`src/rtl/mips_reg_pkg.sv`:
```
// Shared types and helpers for the MIPS register file with scoreboard.
// Contents: sweep FSM state enum, zero-register address, depth derivation.
package mips_reg_pkg;

  typedef enum logic {
    SWEEP = 1'b0,
    IDLE  = 1'b1
  } sb_state_e;

  // Register 0 is hard-wired to zero
  localparam int unsigned ZERO_ADDR = 0;

  // Number of entries addressable by an addr_w-bit address
  function automatic int unsigned depth_of(input int unsigned addr_w);
    return 32'd1 << addr_w;
  endfunction

endpackage

```
`src/rtl/mips_reg_scoreboard.sv`:
```
// Per-register pending bits for producers still in flight.
// Ports:
//   Clk, Reset_n        clock, async active-low reset
//   Enable              1 = normal operation; pending outputs forced low otherwise
//   Clr_All             clear every pending bit
//   Set_En / Set_Addr   mark a register pending (producer issued)
//   Ret_En / Ret_Addr   retire a pending register (result written)
//   Byp_En / Byp_Addr   raw write strobe/address used to mask same-cycle retirement
//   R_Addr_A/B          read addresses
//   R_Pend_A/B          addressed register has an outstanding producer
module mips_reg_scoreboard
  import mips_reg_pkg::*;
#(
  parameter int unsigned ADDR_W = 5,
  parameter bit          BYPASS = 1'b1
) (
  input  logic              Clk,
  input  logic              Reset_n,
  input  logic              Enable,
  input  logic              Clr_All,
  input  logic              Set_En,
  input  logic [ADDR_W-1:0] Set_Addr,
  input  logic              Ret_En,
  input  logic [ADDR_W-1:0] Ret_Addr,
  input  logic              Byp_En,
  input  logic [ADDR_W-1:0] Byp_Addr,
  input  logic [ADDR_W-1:0] R_Addr_A,
  input  logic [ADDR_W-1:0] R_Addr_B,
  output logic              R_Pend_A,
  output logic              R_Pend_B
);

  localparam int unsigned       DEPTH = depth_of(ADDR_W);
  localparam logic [ADDR_W-1:0] ZADDR = ADDR_W'(ZERO_ADDR);

  logic [DEPTH-1:0] pend_q;
  logic [DEPTH-1:0] pend_d;

  // Next pending vector: clear-all dominates; set after retire so a new producer wins
  always_comb begin
    pend_d = pend_q;
    if (Clr_All) begin
      pend_d = '0;
    end else begin
      if (Ret_En) pend_d[Ret_Addr] = 1'b0;
      if (Set_En) pend_d[Set_Addr] = 1'b1;
    end
    pend_d[ZERO_ADDR] = 1'b0;
  end

  always_ff @(posedge Clk or negedge Reset_n) begin
    if (!Reset_n) pend_q <= '0;
    else          pend_q <= pend_d;
  end

  // A write landing this cycle hides the pending bit when its data is forwarded
  always_comb begin
    R_Pend_A = Enable && (R_Addr_A != ZADDR) && pend_q[R_Addr_A] &&
               !(BYPASS && Byp_En && (Byp_Addr == R_Addr_A));
    R_Pend_B = Enable && (R_Addr_B != ZADDR) && pend_q[R_Addr_B] &&
               !(BYPASS && Byp_En && (Byp_Addr == R_Addr_B));
  end

endmodule

```
`src/rtl/mips_reg_sb.sv`:
```
// MIPS general-purpose register file with pending scoreboard and sweep clear.
// Ports:
//   Clk, Reset_n             clock, async active-low reset
//   R_Addr_A/B, R_Data_A/B   combinational read ports (entry 0 reads zero)
//   R_Pend_A/B               addressed register awaits a producer
//   W_Addr, W_Data, Write_Reg write port; a write also retires the pending bit
//   Issue_En, Issue_Addr     mark a destination pending
//   Clear_Req                request a full clear via the sweep
//   Ready                    registered, 1 = normal operation
module mips_reg_sb
  import mips_reg_pkg::*;
#(
  parameter int unsigned DATA_W = 32,
  parameter int unsigned ADDR_W = 5,
  parameter bit          BYPASS = 1'b1
) (
  input  logic              Clk,
  input  logic              Reset_n,
  input  logic [ADDR_W-1:0] R_Addr_A,
  input  logic [ADDR_W-1:0] R_Addr_B,
  output logic [DATA_W-1:0] R_Data_A,
  output logic [DATA_W-1:0] R_Data_B,
  output logic              R_Pend_A,
  output logic              R_Pend_B,
  input  logic [ADDR_W-1:0] W_Addr,
  input  logic [DATA_W-1:0] W_Data,
  input  logic              Write_Reg,
  input  logic              Issue_En,
  input  logic [ADDR_W-1:0] Issue_Addr,
  input  logic              Clear_Req,
  output logic              Ready
);

  localparam int unsigned       DEPTH = depth_of(ADDR_W);
  localparam logic [ADDR_W-1:0] ZADDR = ADDR_W'(ZERO_ADDR);
  localparam logic [ADDR_W-1:0] FIRST = ADDR_W'(1);
  localparam logic [ADDR_W-1:0] LAST  = ADDR_W'(DEPTH - 1);

  sb_state_e         state_q, state_d;
  logic [ADDR_W-1:0] ptr_q, ptr_d;
  logic              ready_q, ready_d;

  logic              mem_we;
  logic [ADDR_W-1:0] mem_addr;
  logic [DATA_W-1:0] mem_wdata;
  logic              wr_ok;
  logic              iss_ok;
  logic              clr_all;
  logic              idle;

  // Storage without reset so it can map onto distributed RAM
  logic [DATA_W-1:0] mem [DEPTH];

  // State, sweep pointer and Ready register
  always_ff @(posedge Clk or negedge Reset_n) begin
    if (!Reset_n) begin
      state_q <= SWEEP;
      ptr_q   <= FIRST;
      ready_q <= 1'b0;
    end else begin
      state_q <= state_d;
      ptr_q   <= ptr_d;
      ready_q <= ready_d;
    end
  end

  // Next state plus the single array write port: sweep zeroing or a user write
  always_comb begin
    state_d   = state_q;
    ptr_d     = ptr_q;
    ready_d   = ready_q;
    mem_we    = 1'b0;
    mem_addr  = ptr_q;
    mem_wdata = '0;
    wr_ok     = 1'b0;
    iss_ok    = 1'b0;
    clr_all   = 1'b0;
    case (state_q)
      SWEEP: begin
        mem_we = 1'b1;
        ptr_d  = ptr_q + FIRST;
        if (ptr_q == LAST) begin
          state_d = IDLE;
          ready_d = 1'b1;
        end
      end
      IDLE: begin
        if (Clear_Req) begin
          clr_all = 1'b1;
          state_d = SWEEP;
          ptr_d   = FIRST;
          ready_d = 1'b0;
        end else begin
          wr_ok     = Write_Reg && (W_Addr != ZADDR);
          iss_ok    = Issue_En && (Issue_Addr != ZADDR);
          mem_we    = wr_ok;
          mem_addr  = W_Addr;
          mem_wdata = W_Data;
        end
      end
      default: state_d = SWEEP;
    endcase
  end

  always_ff @(posedge Clk) begin
    if (mem_we) mem[mem_addr] <= mem_wdata;
  end

  assign idle  = (state_q == IDLE);
  assign Ready = ready_q;

  // Read muxes: zero register, optional same-cycle forward, else stored entry
  always_comb begin
    R_Data_A = '0;
    R_Data_B = '0;
    if (idle && (R_Addr_A != ZADDR)) begin
      R_Data_A = (BYPASS && Write_Reg && (W_Addr == R_Addr_A)) ? W_Data : mem[R_Addr_A];
    end
    if (idle && (R_Addr_B != ZADDR)) begin
      R_Data_B = (BYPASS && Write_Reg && (W_Addr == R_Addr_B)) ? W_Data : mem[R_Addr_B];
    end
  end

  mips_reg_scoreboard #(
    .ADDR_W (ADDR_W),
    .BYPASS (BYPASS)
  ) u_sb (
    .Clk      (Clk),
    .Reset_n  (Reset_n),
    .Enable   (idle),
    .Clr_All  (clr_all),
    .Set_En   (iss_ok),
    .Set_Addr (Issue_Addr),
    .Ret_En   (wr_ok),
    .Ret_Addr (W_Addr),
    .Byp_En   (Write_Reg),
    .Byp_Addr (W_Addr),
    .R_Addr_A (R_Addr_A),
    .R_Addr_B (R_Addr_B),
    .R_Pend_A (R_Pend_A),
    .R_Pend_B (R_Pend_B)
  );

endmodule

```
`config.mk`:
```
export PLATFORM = ihp-sg13g2
export DESIGN_NAME = mips_reg_sb
export DESIGN_NICKNAME = d
export VERILOG_FILES = /design/src/rtl/mips_reg_pkg.sv /design/src/rtl/mips_reg_scoreboard.sv /design/src/rtl/mips_reg_sb.sv
export SDC_FILE = /design/constraint.sdc
export NUM_CORES = 1
export LEC_CHECK = 0
export ABC_AREA = 1
export ABC_CLOCK_PERIOD_IN_PS = 1800
export BUFFER_PORTS_ARGS = -buffer_cell sg13g2_buf_2
export CORE_MARGIN = 20
export CORE_UTILIZATION = 60
export CTS_CLUSTER_SIZE = 8
export DETAILED_ROUTE_END_ITERATION = 7
export HOLD_SLACK_MARGIN = 0.15
export PLACE_DENSITY = 0.79
export SLEW_MARGIN = 15
export SYNTH_ARGS = -nofsm -noshare
export SYNTH_HDL_FRONTEND = slang
export SYNTH_SLANG_ARGS = --single-unit
```
`constraint.sdc`:
```
create_clock -name Clk -period 1.8 [get_ports Clk]
set_clock_uncertainty 0.05 [all_clocks]
set_input_delay 0.18 -clock Clk [delete_from_list [all_inputs] [get_ports Clk]]
set_output_delay 0.18 -clock Clk [all_outputs]
set_load 0.01 [all_outputs]
```
======== Word-level counts from Yosys, hierarchy flattened ========
Memory sizes are Yosys's and may differ from the RTL's.
Index checks and enable logic that the tools add are counted.
storage, ports and cells
  output and inout bits ................... 67
  flip-flop bits (word level) ............. 38
  memories ................................ 1
  bits in writable memories ............... 1,024
  bits of input ports ..................... 57
  word-level logic and storage cells ...... 77
operators by class
  add/subtract/negate cells ............... 1
  reductions and logical operators ........ 19
  equality and inequality tests ........... 5
  multiplexer cells ....................... 37
  bitwise operators ....................... 4
  magnitude comparators ................... 6
memories
  name  depth  width  rd ports  clocked after Yosys merged registers in  write ports  line               source
  mem   32     32     2         0                                        1            mips_reg_sb.sv:52  logic [DATA_W-1:0] mem [DEPTH];
operators by type and width
  kind                                                               count
  two-way mux 32 bit                                                 10
  AND 32 bit                                                         1
  NOT 32 bit                                                         1
  OR 32 bit                                                          1
  < comparator 5 x 6 -> 1 bit, second input constant                 4
  nonzero test 5 bit                                                 4
  two-way mux 1 bit                                                  16
  two-way mux 5 bit                                                  3
  logical AND 1 bit                                                  12
  binary-select mux 1 bit (select 5 bit)                             2
  demux 1 bit (select 5 bit)                                         2
  == test 5 bit                                                      2
  greater-or-equal comparator 5 x 1 -> 1 bit, second input constant  2
  one-hot mux 5 bit (2 select lines)                                 1
  one-hot mux 1 bit (2 select lines)                                 3
  adder 5 x 1 -> 5 bit, second input constant                        1
  == test 5 bit, second input constant                               1
  != test 2 bit, second input constant                               2
  zero test 1 bit                                                    2
  AND reduction 2 bit                                                1
  NOT 1 bit                                                          1

======== Longest topological paths before layout ========
  word-level depth ........................ 11
  gate-level depth with buffers ........... 17

======== Modules after synthesis ========
Synthesis repeated with hierarchy kept, for this count alone.
unflattened totals
  cell total of the unflattened synthesis .. 10,431
  area total of the unflattened synthesis .. 135,000.1 um2
modules (own cells, without submodules)
  module               instances  cells each  sequential area each (um2)  area each (um2)
  mips_reg_sb          1          10,073      50,507.5                    130,482.5
  mips_reg_scoreboard  1          358         1,518.7                     4,517.6

======== Worst setup path before layout ========
OpenSTA, ideal clock, no wires.
  path type ............................... flip-flop to flip-flop
  from .................................... reg state_q, in the netlist idle
  to ...................................... mem mem[27][31]
  path slack .............................. 0.364 ns
  arrival time ............................ 1.256 ns
  cell stages (with the launch flop) ...... 17
  path buffers ............................ 5
  setup time .............................. 0.130 ns
  cells stage by stage .................... dfrbpq_1 > buf_8 > inv_8 > nor2_2 > buf_8 > inv_8 > nor2b_2 > nand2_2 > inv_4 > nor2_2 > nor2b_2 > nor2b_2 > buf_8 > nand2_2 > buf_16 > buf_16 > o21ai_1
between the ends
  longest elaborated chain between the ends .. 4
  elaborated cells on any way between the ends .. 6
ends and longest elaborated chain
  what                                     line                source
  start, declared                          mips_reg_sb.sv:39   sb_state_e state_q, state_d;
  start signal, assigned                   mips_reg_sb.sv:61   state_q <= state_d;
  NOT 1 bit                                --
  one-hot mux 1 bit (2 select lines)       mips_reg_sb.sv:78   case (state_q)
  two-way mux 1 bit                        mips_reg_sb.sv:106  if (mem_we) mem[mem_addr] <= mem_wdata;
  two-way mux 1 bit (not written as such)  mips_reg_sb.sv:106
  end, declared                            mips_reg_sb.sv:52
Several ways; a longest one is shown, not always the timed one.

======== Final worst setup path ========
  from .................................... in R_Addr_A[4]
  to ...................................... out R_Data_A[29]
between the ends
  longest elaborated chain between the ends .. 4
  elaborated cells on any way between the ends .. 7
ends and longest elaborated chain
  what                                                               line                source
  start, declared                                                    mips_reg_sb.sv:19   input logic [ADDR_W-1:0] R_Addr_A,
  branches (longest 3 deep; another with memory read (32 x 32 bit))  --
  two-way mux 32 bit (*)                                             mips_reg_sb.sv:116  if (idle && (R_Addr_A != ZADDR)) begin
  end, declared                                                      mips_reg_sb.sv:21   output logic [DATA_W-1:0] R_Data_A,
Every way passes the cells marked *.

==> impl_metrics.json <==
{
  "status": "finished with violations",
  "violations": "max-fanout violations, negative setup slack",
  "min_period_ns": 1.801,
  "antenna_found_initial": 0,
  "crit_buf_inv": 7,
  "power.density_nw_per_um2": 568.4,
  "grt.overflow.total": 0,
  "ios": 124,
  "dr.pass1.iters": 7,
  "tap_cells": 0,
  "min_from": "mem[30][27]$_DFFE_PP_",
  "reg2reg_depth": 15,
  "fp.dieH_um": 478.4,
  "reg2reg_setup_slack_ns": 0.04,
  "antenna_left": 0,
  "die_w_um": 478.4,
  "cp-end-kind": "output pin",
  "hold_viol": 0,
  "cts_buffer_depth": 4,
  "cts_tree": "done",
  "grt_pass1_vias": 62280,
  "fp-row-count": 115,
  "via_per_inst": 6.784,
  "holdPathEnd": "mem[30][27]$_DFFE_PP_",
  "rsz0062_at_grt": "yes",
  "htreeDepth": 5,
  "worst-setup-path-type": "input pin to output pin",
  "cpMaxStageDelayCell": "buf_1",
  "peakVddDrop_mv": 16.87,
  "dpl_cell_area_um2": 129600,
  "fin_area_um2": 142600,
  "grt_pass1_wl_um": 493300,
  "reg2reg_to": "mem[17][11]$_DFFE_PP_",
  "avgSynthCellArea_um2": 14.29,
  "drcViolationCount": 0,
  "synth_top_area_share_pct": 45.11,
  "worst_pin_slew_ns": 0.4369,
  "start_util_pct": 60.54,
  "drv_fanout": 1,
  "synth_cells": 8068,
  "cpMostUsedCell": "buf_2",
  "syn_area_um2": 115300,
  "wl_um": 347500,
  "crit_path_max_fanout": 8,
  "die-area_um2": 228900,
  "whs_path_depth": 2,
  "final-setup-viol-count": 1,
  "dr.first_iter.drc_count": 6772,
  "maxSlewHeadroom_pct": 82.57,
  "synth_top_cell_by_area": "dfrbpq_1",
  "clk_pin_slew_ns": 0.02,
  "num_vias": 68980,
  "slowest_delay_ns": 0.23,
  "place.gp.congestion": 0.5464,
  "core_area_um2": 190500,
  "clock_latency_ns": 0.41,
  "yosysSeqAreaShare_pct": 45.11,
  "fmax_ghz": 0.5552,
  "path_cells": "buf_2, buf_2, inv_1, buf_1, buf_8, buf_1, nand2_1, nor2b_2, nor2_1, a21oi_2, buf_2",
  "syn_to_final_growth_pct": 23.61,
  "worst_slack_ns": -0.001178,
  "numPortBuffers": 123,
  "fill_cells": 8102,
  "final.setup.tns_ns": -0.001178,
  "yosysUniqueCellTypes": 34,
  "grt_max_degree": 17,
  "hold_class": "flip-flop to flip-flop",
  "cp-start-kind": "input pin",
  "dp_hpwl_um": 259700,
  "yosys_warnings": 1,
  "cts_buffers": 182,
  "cts-root-buf": "buf_16",
  "grt_usage_pct": 18.68,
  "synth-seq-cells": 1062,
  "startpoint": "R_Addr_A[4]",
  "nNetsFinal": 10220,
  "maxCapViolCount": 0,
  "r2r-start": "idle$_DFF_PN0_",
  "layout-drive-gt1-share_pct": 15.46,
  "wl_per_cell_um": 34.17,
  "post-route-period-util_pct": 100.1,
  "final_max_slew_viol_count": 0,
  "synthTopCellsByArea": "dfrbpq_1, o21ai_1, nand2_1",
  "p_leak_nw": 4106,
  "cts.sinks": 1062,
  "crit_arrival_ns": 1.57,
  "required_ns": 1.57,
  "path_delay_family": "buffers and inverters"
}
==> flip-flops by register name, summed over array words and instances (netlist names) <==
| register | flops |
|---|---|
| mem | 1024 |
| Ready | 1 |
| idle | 1 |
| u_sb.pend_q | 31 |
| ptr_q | 5 |
==> synthesized netlist by cell type, drive strengths merged <==
| cell type | n |
|---|---|
| tiehi | 1 |
| nor4 | 4 |
| and2 | 2 |
| nand4 | 5 |
| nor3 | 94 |
| mux2 | 8 |
| nand3 | 482 |
| o21ai | 1722 |
| xnor2 | 1 |
| nand2 | 1854 |
| and3 | 1 |
| nand2b | 203 |
| a221oi | 1 |
| nand3b | 12 |
| a22oi | 183 |
| nor2 | 216 |
| nor2b | 33 |
| a21o | 25 |
| a21oi | 891 |
| xor2 | 4 |
| buf | 822 |
| inv | 442 |
| dfrbpq | 1062 |
==> worst reg2reg max path, stage delays in order (launching register included) <==
cell,delay [ns]
dfrbpq_2,0.21
inv_8,0.04
nor2_2,0.08
buf_8,0.11
inv_8,0.03
nor2b_2,0.07
nand2_2,0.09
inv_4,0.05
nor2_2,0.06
nor2b_2,0.06
and2_2,0.12
buf_8,0.10
nand2_2,0.13
buf_8,0.15
buf_2,0.12
o21ai_1,0.14
==> metal layers <==
layer / routed length (um) / GRT usage, % / share of wire (%)
Metal5: 4177 / 0.2859 / 1.2
Metal4: 49400 / 3.681 / 14
Metal3: 147800 / 29.41 / 43
Metal2: 146100 / 42.92 / 42
==> how the worst max path moves through the flow <==
| stage | endpoint | cells past startpoint | slack (ns) |
|---|---|---|---|
| 2_1_floorplan | mem[27][31]$_DFFE_PP_ | 16 | 0.36 |
| 3_3_place_gp | R_Data_B[31] | 14 | -0.16 |
| 3_5_place_dp | R_Data_B[6] | 13 | -0.32 |
| 4_1_cts | R_Data_A[10] | 15 | 0.0005 |
| 5_1_grt | R_Data_A[6] | 9 | -0.08 |
| 6_report | R_Data_A[29] | 11 | -0.001 |
==> report_power, final <==
part	internal, W	switching [W]	total, W
Combinational	0.00622	0.0101	0.0163
Sequential	0.0391	0.00274	0.0419
Clock	0.0151	0.00772	0.0228
Total	0.0605	0.0205	0.0810
==> cells in the final DEF (no fill, tap or decap), types with 25 or more instances in the layout <==
master / n
a21oi_1: 828
dlygate4sd3_1: 52
a22oi_1: 183
nor3_1: 74
buf_4: 243
buf_2: 422
inv_2: 42
nand2_1: 1755
nand2b_1: 203
buf_8: 340
nand2_2: 99
nand3_1: 482
dfrbpq_2: 58
a21oi_2: 63
tiehi: 1024
a21o_1: 25
nor2_2: 53
o21ai_1: 1722
dfrbpq_1: 1004
nor2_1: 163
buf_1: 627
buf_16: 213
inv_1: 395
==> final cells by class <==
type	instances	area (um2)	share of cell area (%)
Clock inverter	1	7.258	0.005091
Tie cell	1024	7432	5.213
Antenna cell	1	5.443	0.003818
Timing Repair Buffer	1710	21950	15.40
Multi-Input combinational cell	5741	50010	35.08
Clock buffer	187	8482	5.950
Sequential cell	1062	52130	36.57
Inverter	442	2527	1.773
==> what timing repair did <==
action,CTS,global route
setup buffers,20,43
pin swaps,22,115
resized for setup,133,457
hold buffers,53,0
hold endpoints to repair,404,0
endpoints found under the setup margin,500,792
==> cells by family (layout without fill, tap and decap cells) <==
kind of cell              Yosys count  after routing  share of synthesized area [%]
AOI/OAI and AO/OA                2822           2822                          22.57
xor gates and xnor gates            5              5                        0.06293
buffers and inverters            1264           2340                          12.28
DFF                              1062           1062                          45.11
muxes                               8              8                         0.1259
other                               1           1025                       0.006293
and+or+nand+nor                  2906           2906                          19.84
==> metrics by stage <==
stage | util [%] | setup slack (ns) | std cells | hold WS (ns) | total power, W
after floorplan | - | 0.3638 | 9091 | 0.2136 | 0.05136
after global placement | 68.00 | -0.1590 | 9864 | 0.2266 | 0.05568
after detailed placement | 68.03 | -0.3195 | 9872 | 0.2302 | 0.05638
after CTS | 73.39 | 0.0004596 | 10130 | 0.1511 | 0.07925
after global routing | 74.83 | -0.08171 | 10170 | 0.2065 | 0.08312
final | 74.83 | -0.001178 | 10170 | 0.2382 | 0.08103
(Power assumes the default switching activity.)
